This design was run with modified .lib files in place of the original ASAP7 PDK's. Gate delays, capacitances and power were changed (see the excerpt below), so these are not the results of the original ASAP7. The PDK's .lef, .gds and wire RC files are unchanged.

File: config.mk
export PLATFORM = asap7
export DESIGN_NAME = seg_scan_display
export DESIGN_NICKNAME = d
export VERILOG_FILES = /design/src/rtl/seg_scan_display.sv
export SDC_FILE = /design/constraint.sdc
export NUM_CORES = 1
export LEC_CHECK = 0
export BUFFER_PORTS_ARGS = -buffer_cell BUFx2_ASAP7_75t_R
export CORE_MARGIN = 1
export CORE_UTILIZATION = 48
export CORNER = TC
export CTS_CLUSTER_SIZE = 8
export DETAILED_ROUTE_END_ITERATION = 8
export PLACE_DENSITY = 0.85
export SYNTH_ARGS = -nofsm -noshare
export SYNTH_HDL_FRONTEND = slang
export SYNTH_SLANG_ARGS = --single-unit
export TC_NLDM_LIB_FILES = /design/modified/asap7sc7p5t_AO_RVT_TT_nldm_211120.lib /design/modified/asap7sc7p5t_INVBUF_RVT_TT_nldm_220122.lib /design/modified/asap7sc7p5t_OA_RVT_TT_nldm_211120.lib /design/modified/asap7sc7p5t_SIMPLE_RVT_TT_nldm_211120.lib /design/modified/asap7sc7p5t_SEQ_RVT_TT_nldm_220123.lib
File: constraint.sdc
# times in ps, capacitances in fF
create_clock -name CP -period 329 [get_ports CP]
set_clock_uncertainty 10 [all_clocks]
set_input_delay 98.7 -clock CP [delete_from_list [all_inputs] [get_ports CP]]
set_output_delay 98.7 -clock CP [all_outputs]
set_load 0.5 [all_outputs]
File: src/rtl/seg_scan_display.sv
// ---------------------------------------------------------------------------
// seg_scan_display
//
// Time-multiplexes DIGITS BCD nibbles onto a common-anode seven-segment
// display. One digit is driven at a time. The selection advances every
// SCAN_DIV cycles of CP. Digit data, the decimal-point mask and EN are
// sampled only when the scan advances, so a counter carry that lands in the
// middle of a slot cannot tear the digit being shown.
//
// Optional feature: define SEG_BLINK_EN to build a blink phase generator.
// Digits selected by blink_mask then have their content blanked during
// every odd blink phase. Their anode stays asserted.
//
// Ports:
//   CP          system clock; all logic is on posedge CP
//   reset       synchronous, active-high reset
//   EN          display enable; 0 blanks the display, scanning continues
//   digits      BCD nibbles, digit i = digits[4i+3:4i], digit 0 rightmost
//   dp_mask     1 = light the decimal point of digit i
//   blink_mask  1 = digit i blinks (only used with SEG_BLINK_EN)
//   AN          anode selects, active-low, at most one bit low
//   SEG         segments {g,f,e,d,c,b,a}, active-low
//   DP          decimal point, active-low
//   scan_tick   one-cycle pulse on each digit advance
// ---------------------------------------------------------------------------
module seg_scan_display #(
    parameter int unsigned DIGITS    = 6,
    parameter int unsigned SCAN_DIV  = 50000,
    parameter int unsigned BLINK_DIV = 25000000
) (
    input  logic                  CP,
    input  logic                  reset,
    input  logic                  EN,
    input  logic [4*DIGITS-1:0]   digits,
    input  logic [DIGITS-1:0]     dp_mask,
    input  logic [DIGITS-1:0]     blink_mask,
    output logic [DIGITS-1:0]     AN,
    output logic [6:0]            SEG,
    output logic                  DP,
    output logic                  scan_tick
);

    localparam int unsigned IW = (DIGITS > 1) ? $clog2(DIGITS) : 1;
    localparam int unsigned PW = (SCAN_DIV > 1) ? $clog2(SCAN_DIV) : 1;
    localparam logic [IW-1:0] IDX_LAST = IW'(DIGITS - 1);
    localparam logic [PW-1:0] PRE_LAST = PW'(SCAN_DIV - 1);

    logic [PW-1:0]     pre;
    logic [IW-1:0]     idx;
    logic [IW-1:0]     idx_next;
    logic              step;
    logic              blink_hide;

    logic [3:0]        nib;
    logic              dp_sel;
    logic [DIGITS-1:0] an_n;
    logic [6:0]        seg_dec;
    logic [6:0]        seg_n;
    logic              dp_n;

    // Step edge and the digit that becomes active on it
    always_comb begin
        step     = (pre == PRE_LAST);
        idx_next = (idx == IDX_LAST) ? '0 : idx + IW'(1);
    end

    // Prescaler and scan index
    always_ff @(posedge CP) begin
        if (reset) begin
            pre <= '0;
            idx <= IDX_LAST;
        end else if (step) begin
            pre <= '0;
            idx <= idx_next;
        end else begin
            pre <= pre + PW'(1);
        end
    end

`ifdef SEG_BLINK_EN
    localparam int unsigned BW = (BLINK_DIV > 1) ? $clog2(BLINK_DIV) : 1;
    localparam logic [BW-1:0] BLINK_LAST = BW'(BLINK_DIV - 1);

    logic [BW-1:0] blink_cnt;
    logic          phase;

    // Blink phase generator; phase 0 (visible) after reset
    always_ff @(posedge CP) begin
        if (reset) begin
            blink_cnt <= '0;
            phase     <= 1'b0;
        end else if (blink_cnt == BLINK_LAST) begin
            blink_cnt <= '0;
            phase     <= ~phase;
        end else begin
            blink_cnt <= blink_cnt + BW'(1);
        end
    end

    always_comb begin
        blink_hide = 1'b0;
        for (int unsigned i = 0; i < DIGITS; i++) begin
            if (idx_next == IW'(i) && blink_mask[i] && phase) begin
                blink_hide = 1'b1;
            end
        end
    end
`else
    logic unused_blink_mask;
    assign unused_blink_mask = ^blink_mask;

    always_comb blink_hide = 1'b0;
`endif

    // Select the nibble, DP and anode of the digit about to be shown
    always_comb begin
        nib    = '0;
        dp_sel = 1'b0;
        an_n   = '1;
        for (int unsigned i = 0; i < DIGITS; i++) begin
            if (idx_next == IW'(i)) begin
                nib     = digits[4*i +: 4];
                dp_sel  = dp_mask[i];
                an_n[i] = 1'b0;
            end
        end

        unique case (nib)
            4'd0:    seg_dec = 7'b1000000;
            4'd1:    seg_dec = 7'b1111001;
            4'd2:    seg_dec = 7'b0100100;
            4'd3:    seg_dec = 7'b0110000;
            4'd4:    seg_dec = 7'b0011001;
            4'd5:    seg_dec = 7'b0010010;
            4'd6:    seg_dec = 7'b0000010;
            4'd7:    seg_dec = 7'b1111000;
            4'd8:    seg_dec = 7'b0000000;
            4'd9:    seg_dec = 7'b0010000;
            default: seg_dec = 7'b1111111;
        endcase

        if (!EN) begin
            an_n  = '1;
            seg_n = 7'h7F;
            dp_n  = 1'b1;
        end else if (blink_hide) begin
            // Slot stays selected, only its content is blanked
            seg_n = 7'h7F;
            dp_n  = 1'b1;
        end else begin
            seg_n = seg_dec;
            dp_n  = ~dp_sel;
        end
    end

    // Registered pins; they only change on a step edge
    always_ff @(posedge CP) begin
        if (reset) begin
            AN        <= '1;
            SEG       <= 7'h7F;
            DP        <= 1'b1;
            scan_tick <= 1'b0;
        end else begin
            scan_tick <= step;
            if (step) begin
                AN  <= an_n;
                SEG <= seg_n;
                DP  <= dp_n;
            end
        end
    end

endmodule
File: asap7_excerpts/config.mk
# Some lines of asap7/config.mk
# A value set with ?= is a default, which the design's own settings replace.
export DONT_USE_CELLS          = *x1p*_ASAP7* *xp*_ASAP7*
export DONT_USE_CELLS          += SDF* ICG*
export PLACE_DENSITY ?= 0.60
export MIN_ROUTING_LAYER       ?= M2
export MIN_CLK_ROUTING_LAYER   ?= M4
export MAX_ROUTING_LAYER       ?= M7
File: asap7_excerpts/tech.lef
# Some lines of asap7/lef/asap7_tech_1x_201209.lef
LAYER M2
  TYPE ROUTING ;
  DIRECTION HORIZONTAL ;
  WIDTH 0.018 ;
  PITCH 0.045 0.036 ;
END M2
LAYER M3
  TYPE ROUTING ;
  DIRECTION VERTICAL ;
  PITCH 0.036 ;
  WIDTH 0.018 ;
END M3
LAYER M4
  TYPE ROUTING ;
  DIRECTION HORIZONTAL ;
  PITCH 0.048 ;
  WIDTH 0.024 ;
END M4
LAYER M5
  TYPE ROUTING ;
  DIRECTION VERTICAL ;
  PITCH 0.048 ;
  WIDTH 0.024 ;
END M5
LAYER M6
  TYPE ROUTING ;
  DIRECTION HORIZONTAL ;
  PITCH 0.064 ;
  WIDTH 0.032 ;
END M6
LAYER M7
  TYPE ROUTING ;
  DIRECTION VERTICAL ;
  PITCH 0.064 ;
  WIDTH 0.032 ;
  TYPE ROUTING ;
  DIRECTION VERTICAL ;
END M7
# Some lines of asap7/lef/asap7sc7p5t_28_R_1x_220121a.lef
SITE asap7sc7p5t
  CLASS CORE ;
  SIZE 0.054 BY 0.270 ;
END asap7sc7p5t
File: asap7_excerpts/setRC.tcl
# Some lines of asap7/setRC.tcl
# kohm/um and fF/um, for estimates until the routed wires are extracted.
set_layer_rc -layer M2 -resistance 4.62311E-02 -capacitance 1.84542E-01
set_layer_rc -layer M3 -resistance 3.63251E-02 -capacitance 1.53955E-01
set_layer_rc -layer M4 -resistance 2.03083E-02 -capacitance 1.89434E-01
set_layer_rc -layer M5 -resistance 1.93005E-02 -capacitance 1.71593E-01
set_layer_rc -layer M6 -resistance 1.18619E-02 -capacitance 1.76146E-01
set_layer_rc -layer M7 -resistance 1.25311E-02 -capacitance 1.47030E-01
set_wire_rc -signal -resistance 3.23151E-02 -capacitance 1.73323E-01
set_wire_rc -clock -resistance 5.13971E-02 -capacitance 1.44549E-01
File: asap7_excerpts/modified/cells.lib
/* modified .lib: these are not the original PDK's values */
/* Excerpt of the modified library that the flow read. It holds, for a selection of cell families,
   the type with the most instances after synthesis of the first run. It also covers part of the
   worst setup path after layout of the first run. Delay tables are given for some arcs of that
   path, cut to the rows and columns near its slews and loads. Of an arc's conditions, only those
   that set its delay on the path are kept. The other tables are samples, cut to their first index
   points. Units and nominal conditions, the same in each file, are given once. Everything else is
   left out. */
/* /design/modified/asap7sc7p5t_AO_RVT_TT_nldm_211120.lib (modified) */
library (asap7sc7p5t_AO_RVT_TT_nldm_211120) {
  delay_model : table_lookup;
  capacitive_load_unit (1,ff);
  leakage_power_unit : "1pW";
  time_unit : "1ps";
  voltage_unit : "1V";
  nom_voltage : 0.7;
  lu_table_template (delay_template_7x7_x1) {
    variable_1 : input_net_transition;
    variable_2 : total_output_net_capacitance;
  }
  cell (AO21x1_ASAP7_75t_R) {
    area : 0.08748;
    leakage_power () {
      value : 145.6;
    }
    pin (Y) {
      direction : output;
      function : "(A1 * A2) + (B)";
      max_capacitance : 46.08;
      timing () {
        related_pin : "A1";
        timing_sense : positive_unate;
        timing_type : combinational;
        cell_rise (delay_template_7x7_x1) {
          index_1 ("5, 10, 20");
          index_2 ("0.72, 1.44, 2.88");
          values ( \
            "11.9482, 14.2934, 18.5547", \
            "12.7422, 15.0862, 19.3436", \
            "14.2005, 16.547, 20.8131" \
          );
        }
      }
    }
    pin (A1) {
      direction : input;
      capacitance : 0.722832;
    }
    pin (A2) {
      direction : input;
      capacitance : 0.741026;
    }
    pin (B) {
      direction : input;
      capacitance : 0.741958;
    }
  }
}
/* /design/modified/asap7sc7p5t_INVBUF_RVT_TT_nldm_220122.lib (modified) */
library (asap7sc7p5t_INVBUF_RVT_TT_nldm_211120) {
  lu_table_template (delay_template_7x7_x1) {
    variable_1 : input_net_transition;
    variable_2 : total_output_net_capacitance;
  }
  cell (BUFx2_ASAP7_75t_R) {
    area : 0.0729;
    leakage_power () {
      value : 173.261;
    }
    pin (Y) {
      direction : output;
      function : "A";
      max_capacitance : 92.16;
      timing () {
        related_pin : "A";
        timing_sense : positive_unate;
        timing_type : combinational;
        cell_rise (delay_template_7x7_x1) {
          index_1 ("5, 10");
          index_2 ("1.44, 2.88");
          values ( \
            "15.5966, 18.6502", \
            "17.2338, 20.2232" \
          );
        }
      }
    }
    pin (A) {
      direction : input;
      capacitance : 0.566336;
    }
  }
  cell (INVx1_ASAP7_75t_R) {
    area : 0.04374;
    leakage_power () {
      value : 58.8326;
    }
    pin (Y) {
      direction : output;
      function : "!A";
      max_capacitance : 46.08;
      timing () {
        related_pin : "A";
        timing_sense : negative_unate;
        timing_type : combinational;
        cell_rise (delay_template_7x7_x1) {
          index_1 ("5, 10");
          index_2 ("0.72, 1.44, 2.88");
          values ( \
            "4.28243, 6.10158, 9.65681", \
            "5.3936, 7.20186, 10.734" \
          );
        }
      }
    }
    pin (A) {
      direction : input;
      capacitance : 0.781109;
    }
  }
}
/* /design/modified/asap7sc7p5t_OA_RVT_TT_nldm_211120.lib (modified) */
library (asap7sc7p5t_OA_RVT_TT_nldm_211120) {
  lu_table_template (delay_template_7x7_x1) {
    variable_1 : input_net_transition;
    variable_2 : total_output_net_capacitance;
  }
  cell (OAI21x1_ASAP7_75t_R) {
    area : 0.11664;
    leakage_power () {
      value : 175.106;
    }
    pin (Y) {
      direction : output;
      function : "(!A1 * !A2) + (!B)";
      max_capacitance : 46.08;
      timing () {
        related_pin : "A1";
        timing_sense : negative_unate;
        timing_type : combinational;
        cell_rise (delay_template_7x7_x1) {
          index_1 ("5, 10");
          index_2 ("0.72, 1.44");
          values ( \
            "7.64538, 9.75424", \
            "8.76796, 10.898" \
          );
        }
      }
    }
    pin (A1) {
      direction : input;
      capacitance : 1.25701;
    }
    pin (A2) {
      direction : input;
      capacitance : 1.07632;
    }
    pin (B) {
      direction : input;
      capacitance : 1.41328;
    }
  }
}
/* /design/modified/asap7sc7p5t_SIMPLE_RVT_TT_nldm_211120.lib (modified) */
library (asap7sc7p5t_SIMPLE_RVT_TT_nldm_211120) {
  lu_table_template (delay_template_7x7_x1) {
    variable_1 : input_net_transition;
    variable_2 : total_output_net_capacitance;
  }
  power_lut_template (power_template_7x7_x1) {
    variable_1 : input_transition_time;
    variable_2 : total_output_net_capacitance;
  }
  cell (AND2x4_ASAP7_75t_R) {
    area : 0.1458;
    pin (Y) {
      direction : output;
      function : "(A * B)";
      max_capacitance : 184.32;
      timing () {
        related_pin : "B";
        timing_sense : positive_unate;
        timing_type : combinational;
        cell_rise (delay_template_7x7_x1) {
          index_1 ("5, 10");
          index_2 ("2.88, 5.76, 11.52");
          values ( \
            "17.1816, 20.4867, 26.2613", \
            "18.5646, 21.8584, 27.6373" \
          );
        }
      }
    }
    pin (A) {
      direction : input;
      capacitance : 1.1251;
    }
    pin (B) {
      direction : input;
      capacitance : 1.08506;
    }
  }
  cell (AND3x1_ASAP7_75t_R) {
    area : 0.08748;
    leakage_power () {
      value : 196.482;
    }
    pin (Y) {
      direction : output;
      function : "(A * B * C)";
      max_capacitance : 46.08;
      internal_power () {
        related_pin : "C";
        rise_power (power_template_7x7_x1) {
          index_1 ("5, 10");
          index_2 ("0.72, 1.44");
          values ( \
            "0.0913423, 0.0953268", \
            "0.0883386, 0.0921405" \
          );
        }
      }
    }
    pin (A) {
      direction : input;
      capacitance : 0.648731;
    }
    pin (B) {
      direction : input;
      capacitance : 0.608317;
    }
    pin (C) {
      direction : input;
      capacitance : 0.607519;
    }
  }
  cell (NAND2x1_ASAP7_75t_R) {
    area : 0.08748;
    leakage_power () {
      value : 172.435;
    }
    pin (Y) {
      direction : output;
      function : "(!A) + (!B)";
      max_capacitance : 46.08;
      timing () {
        related_pin : "A";
        timing_sense : negative_unate;
        timing_type : combinational;
        cell_rise (delay_template_7x7_x1) {
          index_1 ("5, 10");
          index_2 ("0.72, 1.44, 2.88");
          values ( \
            "9.96202, 12.8076, 18.3579", \
            "11.6088, 14.5478, 20.0796" \
          );
        }
      }
      internal_power () {
        related_pin : "B";
        rise_power (power_template_7x7_x1) {
          index_1 ("5, 10");
          index_2 ("0.72, 1.44");
          values ( \
            "0.155116, 0.161286", \
            "0.149014, 0.153848" \
          );
        }
      }
    }
    pin (A) {
      direction : input;
      capacitance : 0.841656;
    }
    pin (B) {
      direction : input;
      capacitance : 0.841781;
    }
  }
  cell (NOR2x1_ASAP7_75t_R) {
    area : 0.08748;
    leakage_power () {
      value : 132.121;
    }
    pin (Y) {
      direction : output;
      function : "(!A * !B)";
      max_capacitance : 46.08;
      timing () {
        related_pin : "A";
        timing_sense : negative_unate;
        timing_type : combinational;
        cell_rise (delay_template_7x7_x1) {
          index_1 ("5, 10");
          index_2 ("0.72, 1.44, 2.88");
          values ( \
            "7.21701, 9.39869, 13.6966", \
            "8.38622, 10.5851, 14.9054" \
          );
        }
      }
    }
    pin (A) {
      direction : input;
      capacitance : 1.3218;
    }
    pin (B) {
      direction : input;
      capacitance : 1.34268;
    }
  }
  cell (OR3x1_ASAP7_75t_R) {
    area : 0.08748;
    leakage_power () {
      value : 244.003;
    }
    pin (Y) {
      direction : output;
      function : "(A) + (B) + (C)";
      max_capacitance : 46.08;
      timing () {
        related_pin : "A";
        timing_sense : positive_unate;
        timing_type : combinational;
        cell_fall (delay_template_7x7_x1) {
          index_1 ("20, 40");
          index_2 ("1.44, 2.88");
          values ( \
            "35.2375, 41.5061", \
            "41.124, 47.4603" \
          );
        }
      }
    }
    pin (A) {
      direction : input;
      capacitance : 0.597424;
    }
    pin (B) {
      direction : input;
      capacitance : 0.558593;
    }
    pin (C) {
      direction : input;
      capacitance : 0.558881;
    }
  }
  cell (OR4x1_ASAP7_75t_R) {
    area : 0.10206;
    pin (Y) {
      direction : output;
      function : "(A) + (B) + (C) + (D)";
      max_capacitance : 46.08;
      timing () {
        related_pin : "B";
        timing_sense : positive_unate;
        timing_type : combinational;
        cell_fall (delay_template_7x7_x1) {
          index_1 ("20, 40");
          index_2 ("0.72, 1.44");
          values ( \
            "39.7885, 44.1005", \
            "44.7075, 49.005" \
          );
        }
      }
    }
    pin (A) {
      direction : input;
      capacitance : 0.602137;
    }
    pin (B) {
      direction : input;
      capacitance : 0.557374;
    }
    pin (C) {
      direction : input;
      capacitance : 0.553255;
    }
    pin (D) {
      direction : input;
      capacitance : 0.572904;
    }
  }
  cell (XOR2x2_ASAP7_75t_R) {
    area : 0.16038;
    leakage_power () {
      value : 430.731;
    }
    pin (Y) {
      direction : output;
      function : "(A * !B) + (!A * B)";
      max_capacitance : 92.16;
      timing () {
        related_pin : "A";
        timing_sense : negative_unate;
        timing_type : combinational;
        when : "B";
        cell_rise (delay_template_7x7_x1) {
          index_1 ("10, 20, 40");
          index_2 ("1.44, 2.88, 5.76");
          values ( \
            "19.9409, 22.1858, 26.0335", \
            "21.8619, 24.0829, 27.9239", \
            "24.9189, 27.1621, 31.006" \
          );
        }
      }
    }
    pin (A) {
      direction : input;
      capacitance : 0.939254;
    }
    pin (B) {
      direction : input;
      capacitance : 0.991472;
    }
  }
}
/* /design/modified/asap7sc7p5t_SEQ_RVT_TT_nldm_220123.lib (modified) */
library (asap7sc7p5t_SEQ_RVT_TT_nldm_220123) {
  lu_table_template (delay_template_7x7) {
    variable_1 : input_net_transition;
    variable_2 : total_output_net_capacitance;
  }
  power_lut_template (passive_power_template_7x1) {
    variable_1 : input_transition_time;
  }
  cell (DFFHQNx1_ASAP7_75t_R) {
    area : 0.2916;
    leakage_power () {
      value : 356.092;
    }
    pin (QN) {
      direction : output;
      function : "IQN";
      max_capacitance : 46.08;
      timing () {
        related_pin : "CLK";
        timing_sense : non_unate;
        timing_type : rising_edge;
        cell_fall (delay_template_7x7) {
          index_1 ("20, 40");
          index_2 ("0.72, 1.44");
          values ( \
            "42.8457, 47.2935", \
            "47.6377, 52.0786" \
          );
        }
      }
    }
    pin (CLK) {
      direction : input;
      capacitance : 0.441504;
      internal_power () {
        when : "(!D * !QN)";
        fall_power (passive_power_template_7x1) {
          index_1 ("5, 10, 20");
          values ( \
            "0.378732, 0.376467, 0.372574" \
          );
        }
      }
    }
    pin (D) {
      direction : input;
      capacitance : 0.519704;
    }
    ff (IQN,IQNN) {
      clocked_on : "CLK";
      next_state : "!D";
    }
  }
}
(results with the modified .lib)
# Word-level counts from Yosys, hierarchy flattened
# Memory sizes are Yosys's and may differ from the RTL's.
# Cells that the tools add are included.
op_classes:
  n_addsub: 2
  mul: 0
  n_div: 0
  magnitude_cmp: 0
  n_eq_ne: 7
  shift: 0
  muxes: 22
  n_bitwise: 1
  reduce_logical: 2
op_table:
  columns: ["operator", "n"]
  rows:
  - ["2-to-1 mux 4 bit", 6]
  - ["adder 16 x 1 -> 16 bit (second input constant)", 1]
  - ["equality test 16 bit (second input constant)", 1]
  - ["2-to-1 mux 1 bit", 13]
  - ["equality test 3 bit (second input constant)", 3]
  - ["2-to-1 mux 7 bit", 1]
  - ["equality test 3 x 2 -> 1 bit (second input constant)", 2]
  - ["2-to-1 mux 6 bit", 1]
  - ["adder 3 x 1 -> 3 bit (second input constant)", 1]
  - ["equality test 3 x 1 -> 1 bit (second input constant)", 1]
  - ["zero test 3 bit", 1]
  - ["2-to-1 mux 3 bit", 1]
  - ["OR reduction 2 bit", 1]
  - ["inverter 1 bit", 1]
word_totals:
  register_bits: 34
  latchBits: 0
  mem_bits_rw: 0
  romBits: 112
  inputBits: 39
  elab_cells: 41
  mem_count: 1
mem_list:
  columns: ["name", "depth", "word_bits", "read_ports", "rd_clocked_by_memory_dff", "wr", "line_no", "rtl"]
  rows:
  - ["(name not given)", 16, 7, 1, 0, 0, "128", "unique case (nib)"]

# Depth between registers and ports, before layout
# Gate-level depths: netlist of the first run.
depth:
  word_depth: 11
  depth_mapped: 9

# Least setup slack after synthesis of the first run
# Ideal clock, no wire load.
synth_path:
  path_kind: "reg-to-reg"
  startpoint: "register pre[0]"
  endpoint: "register pre[15]"
  arrival_ps: 338.9
  t_required_ps: 306.4
  setup_slack_ps: -32.5
  path_stages_with_launch: 8
  path_buffers: 0
  synth_period_minus_slack_ps: 361.5
  path_cell_list: "DFFHQNx1 > OR5x1 > OR4x1 > OR5x1 > OR3x1 > OR2x2 > XOR2x2 > AND2x4"
synth_via:
  elab_chain_len: 2
synth_lines:
  columns: ["element", "line_no", "rtl"]
  rows:
  - ["from (decl)", "48", "logic [PW-1:0] pre;"]
  - ["from (signal assigned)", "76", "pre <= pre + PW'(1);"]
  - ["branches (longest 2 deep; another with adder 16 x 1 -> 16 bit)", null, null]
# Parallel ways; which one is timed is not known.
# A chain may end at the register's enable or synchronous reset.

# Worst setup path in the final report of the first run
# Ends and elaborated chain as after synthesis.

# The excerpt's cells in the synthesized netlist of the first run
synth_cells_by_type:
  columns: ["lib_cell", "n", "total_area_um2"]
  rows:
  - ["INVx1", 35, 1.531]
  - ["DFFHQNx1", 34, 9.914]
  - ["AND3x1", 22, 1.925]
  - ["NAND2x1", 18, 1.575]
  - ["OR3x1", 11, 0.962]
  - ["AO21x1", 10, 0.875]
  - ["BUFx2", 10, 0.729]
  - ["OR4x1", 7, 0.714]
  - ["NOR2x1", 6, 0.525]
  - ["OAI21x1", 3, 0.350]
  - ["XOR2x2", 2, 0.321]
  - ["AND2x4", 1, 0.146]
  - ["other types (13)", 59, 6.692]
  - ["all cells", 218, 26.259]

# Slew, load and delay along the final worst setup path of the first run
# Extracted parasitics: loads include the wires, and delays are computed at the effective capacitance, not at the whole load.
layout_launch:
  path_kind: "reg-to-reg"
  launch_clk_at_ps: 45.2
layout_path_arcs:
  columns: ["lib_cell", "pins", "edge_in_out", "wire_delay_in_ps", "input_transition_ps", "load_fF", "arc_delay_ps", "out_arrival_ps"]
  rows:
  - ["DFFHQNx1", "CLK -> QN", "rise -> fall", 0.0, 26.1, 1.31, 47.9, 93.1]
  - ["OR5x1", "D -> Y", "fall -> fall", 0.1, 20.2, 1.43, 55.4, 148.6]
  - ["OR4x1", "B -> Y", "fall -> fall", 0.1, 22.8, 1.41, 44.5, 193.3]
  - ["OR5x1", "A -> Y", "fall -> fall", 0.1, 20.3, 1.40, 46.6, 240.1]
  - ["OR3x1", "A -> Y", "fall -> fall", 0.1, 22.6, 2.24, 39.4, 279.5]
  - ["OR2x2", "A -> Y", "fall -> fall", 0.3, 24.3, 1.95, 31.2, 311.0]
  - ["XOR2x2", "A -> Y", "fall -> rise", 0.1, 14.1, 1.21, 20.3, 331.4]
  - ["AND2x4", "B -> Y", "rise -> rise", 0.1, 6.9, 0.56, 15.1, 346.6]
layout_path_end:
  arrival_ps: 346.6
  t_required_ps: 355.6
  setup_slack_ps: 9.0

(results with the modified .lib)
==> results of run 1 <==
## through the flow
stage | hold WS (ps) | setup TNS (ps) | setup slack (ps) | cells
after floorplan | 32.98 | -35.97 | -29.21 | 218
after CTS | 33.79 | 0 | 8.915 | 335
after detailed placement | 34.26 | 0 | 13.55 | 328
final | 33.94 | 0 | 8.971 | 335
after global routing | 35.11 | 0 | 2.065 | 335
after global placement | 34.00 | 0 | 15.38 | 328
## worst paths after layout
check,startpoint,to,slack [ps],cells past startpoint
min,SEG[1],SEG[1],34,1
min reg2reg,SEG[1],SEG[1],34,1
max,pre[0],pre[15],9,7
max reg2reg,pre[0],pre[15],9,7
## layout by cell type, fill, tap and decap left out
master    count
BUFx10        2
AOI21x1       3
BUFx3        18
AND2x4        1
OA21x2        2
OR3x1        11
AO21x1       10
AO221x1       5
OA31x2        1
OAI21x1       3
NAND2x1      18
AND3x1       22
OR5x1         2
BUFx6f        1
AOI221x1      2
XOR2x2        2
DFFHQNx1     34
BUFx2        52
OR4x1         7
AO32x1        8
OA33x2        1
NOR2x1        6
AND2x2       20
INVx1        35
AOI22x1       5
OR2x2         8
OA211x2       1
AOI211x1      1
## critical path: stages (launching register included)
cell and delay, ps:
DFFHQNx1 48, OR5x1 55, OR4x1 45, OR5x1 47, OR3x1 39, OR2x2 31
XOR2x2 20, AND2x4 15
## layout make-up
cell class / instances / area share [%]
multi-input cells: 139 / 42.65
flip-flops and latches: 34 / 30.02
repair buffers: 66 / 15.58
well taps: 54 / 4.768
inverters: 35 / 4.636
clock buffers: 7 / 2.340
## sequential cells by signal (all words and copies together) (netlist names)
| signal | count |
|---|---|
| AN | 6 |
| DP | 1 |
| SEG | 7 |
| idx | 3 |
| pre | 16 |
| scan_tick | 1 |
## per-layer routing
layer  wire length [µm]  track usage (%)
M2                  185            15.20
M3                  224            13.37
M4                   59            3.866
M5                   18            2.240
M6                    0                0
M7                    0                0
## logic make-up (layout without fill, tap and decap cells)
logic type,after synthesis,after routing,synth area share [%]
and+or+nand+nor,95,95,32.48
xor gates and xnor gates,2,2,1.222
AOI/OAI and AO/OA,42,42,19.93
buffers and inverters,45,108,8.606
DFF,34,34,37.76
## power by group
group / switching (mW) / total [mW] / internal (mW)
logic: 0.0124 / 0.0254 / 0.0131
registers: 0.000493 / 0.0812 / 0.0807
clock network: 0.0378 / 0.0831 / 0.0454
==> results.toml, run 1 <==
[outcome]
status = "completed"

[final_layout]
seq_area_um2 = 9.914
multi_input_area_um2 = 14.08
num_antenna_cells = 0
n_fill_cell = 312
final_area_um2 = 33.02
drive_gt1_share_pct = 38.79
fin_util_pct = 61.68
area_delta_synth_final_pct = 25.76
nNetsFinal = 320

[sta]
setup_viol = 0
max_freq_mhz = 3125
slew_violations = 0
worstMarginPinSlew_ps = 79.46
rsz0062_at_grt = "false"
fin_crit_sh_pct = 97.27
slew_headroom_pct = 75.17
final.min_clock_period_ps = 320.0
hold_violations = 0

[logic_synthesis]
yosysMostFrequentCell = "INVx1"
ys_async_sr_fraction_pct = 0
synthTopCellsByCount = "35 x INVx1, 34 x DFFHQNx1, 22 x AND3x1, 20 x AND2x2, 18 x NAND2x1"
synth_area_um2 = 26.26
syn-num-nets = 257
synth_flop_cell = "DFFHQNx1"
synth_warnings = 1
post_synth_num_cell_types = 25
ys_ff_latch = 34
netlist.area_leader.share_pct = 37.76
ys_seq_area_share_pct = 37.76
synth_top_area_cell = "DFFHQNx1"
synth_cells = 218
synth.top_cells.by_area = "DFFHQNx1 38%, AND3x1 7.3%, AND2x2 6.7%"
avgSynthCellArea_um2 = 0.1205

[clock_tree]
clk_pin_slew_ps = 28
h-tree-depth = 2
clock-sinks = 34
clock_latency_ps = 47
cts_buffers = 5
post_cts.repair.setup_buffers = 0
cts_resized = 0
cts.path.max_buffers = 2
cts_tree = "done"
cts_hold_buf = 0
root_buffer = "BUFx2"

[critical_path]
worst-path-max-fanout = 3
path_class = "flop to flop"
cp-start-kind = "flop"
end_kind = "flop"
critPathArrivalTime_ps = 347
cp.required_ps = 356

[drt]
firstDrtPassIters = 4
detail_route.iter0.violations = 27
post-route-drc-count = 0
antenna_left = 0
routed-via-count = 2070
wl_um = 486
viasPerCell = 6.179
wl_per_cell_um = 1.451

[run]
drv_cap = 0

[floorplanning]
die_w_um = 9.396
coreArea_um2 = 53.54
dieArea_um2 = 88.28
num_rows = 27
start_util_pct = 49.05
ios = 54
die_height_um = 9.396

[place]
portBuffers = 47
dp_hpwl_um = 406.9
place_congestion = 0.5190
placed_area_um2 = 32.25

[grt]
grt_max_degree = 15
grt_pass1_wl_um = 818
grt_usage_pct = 7.086
grt_overflow_total = 0
grt_pass1_vias = 1960

[power_and_ir_drop]
leakage_nw = 49.33
peakVddDrop_uv = 1423
design_power_total_mw = 0.1898
pwr_density_cell_mw_per_mm2 = 5749

[hold_path]
hp-class = "flop to flop"
No activity file was read; power rests on OpenSTA's default activity.
==> run 2: changes to the inputs <==
--- a/config.mk
+++ b/config.mk
@@ -5,13 +5,13 @@
 export SDC_FILE = /design/constraint.sdc
 export NUM_CORES = 1
 export LEC_CHECK = 0
-export BUFFER_PORTS_ARGS = -buffer_cell BUFx2_ASAP7_75t_R
 export CORE_MARGIN = 1
-export CORE_UTILIZATION = 48
+export CORE_UTILIZATION = 50
 export CORNER = TC
 export CTS_CLUSTER_SIZE = 8
 export DETAILED_ROUTE_END_ITERATION = 8
-export PLACE_DENSITY = 0.85
+export DONT_BUFFER_PORTS = 1
+export PLACE_DENSITY = 0.78
 export SYNTH_ARGS = -nofsm -noshare
 export SYNTH_HDL_FRONTEND = slang
 export SYNTH_SLANG_ARGS = --single-unit
(results with the modified .lib)
==> run 2 against run 1 <==
Against the previous run: die area is 3.2% lower; critical endpoint unchanged; largest power group is now registers; cell count down 15%; clock power is 29% lower; critical path depth unchanged.
==> results.toml, run 2 (synthesis gave the netlist of run 1 again) <==
[clock_tree]
clock-sinks = 34
h-tree-depth = 2
clk_pin_slew_ps = 25
cts_buffers = 5
root_buffer = "BUFx2"
cts.path.max_buffers = 2
cts_resized = 0
clock_latency_ps = 45
cts_hold_buf = 0
cts_tree = "done"

[power_and_ir_drop]
leakage_nw = 42.78
peakVddDrop_uv = 1305
design_power_total_mw = 0.1579
pwr_density_cell_mw_per_mm2 = 5425

[critical_path]
r2r_slack_ps = 6
critPathArrivalTime_ps = 348
cp.required_ps = 354
r2r_cells = 7
cp-start-kind = "flop"
end_kind = "flop"
worstReg2RegStart = "pre[4]"
worst-path-max-fanout = 3
r2r-end = "pre[15]"
path_class = "flop to flop"

[final_layout]
final_common_cell = "INVx1"
nNetsFinal = 271
final_cell_count_no_fill = 284
area_delta_synth_final_pct = 10.83
fin_util_pct = 57.72
regMostFlops = "pre"
drive_gt1_share_pct = 25.86
top_regs = "pre (16), SEG (7), AN (6)"
num_antenna_cells = 0
final_cell_mix = "35 x INVx1, 34 x DFFHQNx1, 22 x AND3x1, 20 x AND2x2, 18 x NAND2x1"
largest_reg_flops = 16

[sta]
slew_headroom_pct = 74.97
fin_crit_sh_pct = 98.23
hold_violations = 0
final.min_clock_period_ps = 323.2
rsz0062_at_grt = "true"
holdWs_ps = 33.53
max_freq_mhz = 3094
worstMarginPinSlew_ps = 80.11
setup_viol = 0
slew_violations = 0

[grt]
grt_usage_pct = 7.069
grt_overflow_total = 0
grt_pass1_wl_um = 787
grt_pass1_vias = 1807
grt_max_degree = 15

[floorplanning]
die_w_um = 9.246
dieArea_um2 = 85.49
die_height_um = 9.246
num_rows = 26
ios = 54
start_util_pct = 52.08
coreArea_um2 = 50.42

[hold_path]
worstHoldEndpoint = "SEG[3]"
hp-class = "flop to flop"
hp-start = "SEG[3]"
min_path_cells = 1

[drt]
antenna_left = 0
wl_per_cell_um = 1.673
routed-via-count = 1861
detail_route.iter0.violations = 70
wl_um = 475
viasPerCell = 6.553
post-route-drc-count = 0
firstDrtPassIters = 3

[place]
dp.cells = 276
portBuffers = 0
dp_hpwl_um = 386
place_congestion = 0.5250

[outcome]
status = "completed"

[run]
drv_cap = 0
run 2: cell types whose count changed in the layout (fill, tap and decap cells not counted), sizes merged:
cell,previous run,this run
BUF,73,24
run 2: power breakdown:
group / total (mW) / switching [mW] / internal (mW)
sequential: 0.0813 / 0.000465 / 0.0808
clock: 0.0591 / 0.0352 / 0.0239
combinational: 0.0175 / 0.00994 / 0.00757
run 2: stage by stage:
step | instance area (µm²) | setup slack (ps) | TNS, ps
2_1_floorplan | 26.26 | -29.21 | -35.97
3_3_place_gp | 28.50 | 10.41 | 0
3_5_place_dp | 28.50 | 10.77 | 0
4_1_cts | 29.01 | 5.301 | 0
5_1_grt | 29.10 | -4.160 | -4.160
6_report | 29.10 | 5.812 | 0
run 2: routing by layer:
metal / wire length [µm] / vias to the layer above / share of wire (%) / GRT usage, %
M3: 193 / 92 / 41 / 12.15
M4: 47 / 31 / 9.9 / 3.683
M5: 40 / 0 / 8.4 / 3.748
M2: 193 / 967 / 41 / 15.38
M1: - / 771 / - / -
M6: 0 / 0 / 0 / 0
M7: 0 / - / 0 / 0
run 2: repair_timing:
action	in CTS	in global routing
endpoints found under the setup margin	0	1
hold endpoints to repair	0	0
setup buffers	0	1
run 2: how the worst max path moves through the flow:
stage                       from  cells past startpoint       to  slack (ps)
after global routing      pre[4]                      7  pre[15]          -4
after floorplan           pre[0]                      7  pre[15]         -29
after global placement    pre[4]                      7  pre[15]          10
final                     pre[4]                      7  pre[15]           6
after detailed placement  pre[4]                      7  pre[15]          11
after CTS                 pre[4]                      7  pre[15]           5
run 2: area by class of cell:
| type | count | area, µm² |
|---|---|---|
| sequential | 34 | 9.914 |
| multi-input combinational | 139 | 14.08 |
| clock buffer | 7 | 0.5103 |
| fill | 282 | 21.32 |
| tap | 52 | 1.516 |
| timing repair buffer | 17 | 1.545 |
| inverter | 35 | 1.531 |
run 2: worst max-delay path, cell delays in order (launching register included):
cell and delay (ps):
DFFHQNx1 48, OR5x1 56, OR4x1 45, OR5x1 48, OR3x1 41, OR2x2 30
XOR2x2 20, AND2x4 15
==> run 3: changes to the inputs <==
--- a/config.mk
+++ b/config.mk
@@ -11,7 +11,7 @@
 export CTS_CLUSTER_SIZE = 8
 export DETAILED_ROUTE_END_ITERATION = 8
 export DONT_BUFFER_PORTS = 1
-export PLACE_DENSITY = 0.78
+export PLACE_DENSITY = 0.76
 export SYNTH_ARGS = -nofsm -noshare
 export SYNTH_HDL_FRONTEND = slang
 export SYNTH_SLANG_ARGS = --single-unit
==> constraint.sdc (replaced) <==
# times in ps, capacitances in fF
create_clock -name CP -period 380 [get_ports CP]
set_clock_uncertainty 10 [all_clocks]
set_input_delay 38 -clock CP [delete_from_list [all_inputs] [get_ports CP]]
set_output_delay 38 -clock CP [all_outputs]
set_load 0.5 [all_outputs]
(results with the modified .lib)
==> run 3 against run 2 <==
Against the previous run: clock-buffer cell count down 1; die area unchanged; sequential share of layout area up 0.68 points; critical path depth unchanged; global-route usage down 0.41 points; sequential cell count unchanged; wire length down 1.3%; sequential power down 13%; worst hold slack worse by 32 ps; critical path type unchanged; largest cell class unchanged; largest power group unchanged.
==> results.toml, run 3 (synthesis gave the netlist of run 1 again) <==
[drt]
firstDrtPassIters = 3
post-route-drc-count = 0
viasPerCell = 6.619
wl_per_cell_um = 1.687
antenna_left = 0
routed-via-count = 1840
detail_route.iter0.violations = 58
wl_um = 469

[critical_path]
cp.required_ps = 411
path_class = "flop to flop"
end_kind = "flop"
critPathArrivalTime_ps = 381
cp-start-kind = "flop"
worst-path-max-fanout = 4

[clock_tree]
clock_latency_ps = 47
cts_buffers = 5
cts_tree = "done"
h-tree-depth = 2
clk_pin_slew_ps = 30
root_buffer = "BUFx2"
clock-sinks = 34
post_cts.repair.setup_buffers = 0
cts.path.max_buffers = 2

[place]
dp_slack_ps = 30.26
place_congestion = 0.5336
dp_hpwl_um = 373.2
portBuffers = 0

[sta]
slew_violations = 0
max_freq_mhz = 2851
rsz0062_at_grt = "false"
final.min_clock_period_ps = 350.8
slew_headroom_pct = 74.54
worstMarginPinSlew_ps = 81.48
hold_violations = 0
fin_crit_sh_pct = 92.31
setup_ws_ps = 29.21
tns_ps = 0
setup_viol = 0
holdWs_ps = 1.620

[final_layout]
seq_area_um2 = 9.914
final_common_cell = "INVx1"
multi_input_area_um2 = 14.08
area_delta_synth_final_pct = 8.660
final_cell_mix = "35 x INVx1, 34 x DFFHQNx1, 22 x AND3x1, 20 x AND2x2, 18 x NAND2x1"
n_fill_cell = 271
top_regs = "pre (16), SEG (7), AN (6)"
fin_util_pct = 56.59
drive_gt1_share_pct = 23.89
num_antenna_cells = 0
nNetsFinal = 264
largest_reg_flops = 16
regMostFlops = "pre"

[floorplanning]
dieArea_um2 = 85.49
die_w_um = 9.246
num_rows = 26
coreArea_um2 = 50.42
ios = 54
die_height_um = 9.246
start_util_pct = 52.08

[hold_path]
hp-class = "input port to flop"

[outcome]
status = "completed"

[power_and_ir_drop]
peakVddDrop_uv = 1559
design_power_total_mw = 0.1444
leakage_nw = 41.09
pwr_density_cell_mw_per_mm2 = 5061

[grt]
grt_max_degree = 15
grt_pass1_wl_um = 731
grt_overflow_total = 0
grt_usage_pct = 6.656
grt_pass1_vias = 1652

[run]
drv_cap = 0
run 3: cell types whose count changed in the layout (fill, tap and decap cells not counted), sizes merged:
cell | previous run | this run
BUF | 24 | 16
INV | 35 | 37
run 3: repair_timing:
| action | in CTS | in global routing |
|---|---|---|
| gates resized for setup | 0 | 0 |
| hold endpoints to repair | 7 | 2 |
| hold buffers | 2 | 1 |
run 3: worst max-delay path: stages (launching register included):
cell	delay (ps)
DFFHQNx1	55
OR5x1	58
OR4x1	47
OR5x1	63
OR3x1	43
OR2x2	31
XOR2x2	20
AND2x4	15
run 3: per-layer routing:
layer  vias to the layer above  global-route usage [%]  part of all wire [%]  routed length, µm
M6                           0                       0                     0                  0
M5                           0                   3.452                   8.5                 40
M3                         107                   10.92                    41                192
M4                          33                   3.777                    10                 48
M2                         942                   14.92                    40                187
M1                         758                       -                     -                  -
M7                           -                       0                     0                  0
run 3: layout make-up:
| class | instances | area share, % |
|---|---|---|
| inverters | 35 | 5.365 |
| repair buffers | 10 | 2.913 |
| flip-flops and latches | 34 | 34.75 |
| clock buffers | 6 | 1.891 |
| multi-input cells | 139 | 49.36 |
| clock inverters | 2 | 0.4088 |
| well taps | 52 | 5.314 |
run 3: final timing paths:
path,startpoint,end,slack (ps),cells past startpoint
max reg2reg,pre[4],pre[15],29,7
min,digits[3],SEG[5],2,4
min reg2reg,SEG[5],SEG[5],33,1
max,pre[4],pre[15],29,7
run 3: power by group:
| group | total [mW] | switching (mW) | internal, mW | leakage, nW |
|---|---|---|---|---|
| Sequential | 0.0707 | 0.000784 | 0.0699 | 11.4 |
| Clock | 0.0602 | 0.0343 | 0.0259 | 0.854 |
| Combinational | 0.0136 | 0.00820 | 0.00532 | 28.9 |
| Total | 0.144 | 0.0433 | 0.101 | 41.1 |
run 3: through the flow:
| stage | cells | area (µm²) |
|---|---|---|
| after floorplan | 218 | 26.26 |
| after global placement | 267 | 27.66 |
| after detailed placement | 267 | 27.66 |
| after CTS | 277 | 28.46 |
| after global routing | 278 | 28.53 |
| final | 278 | 28.53 |
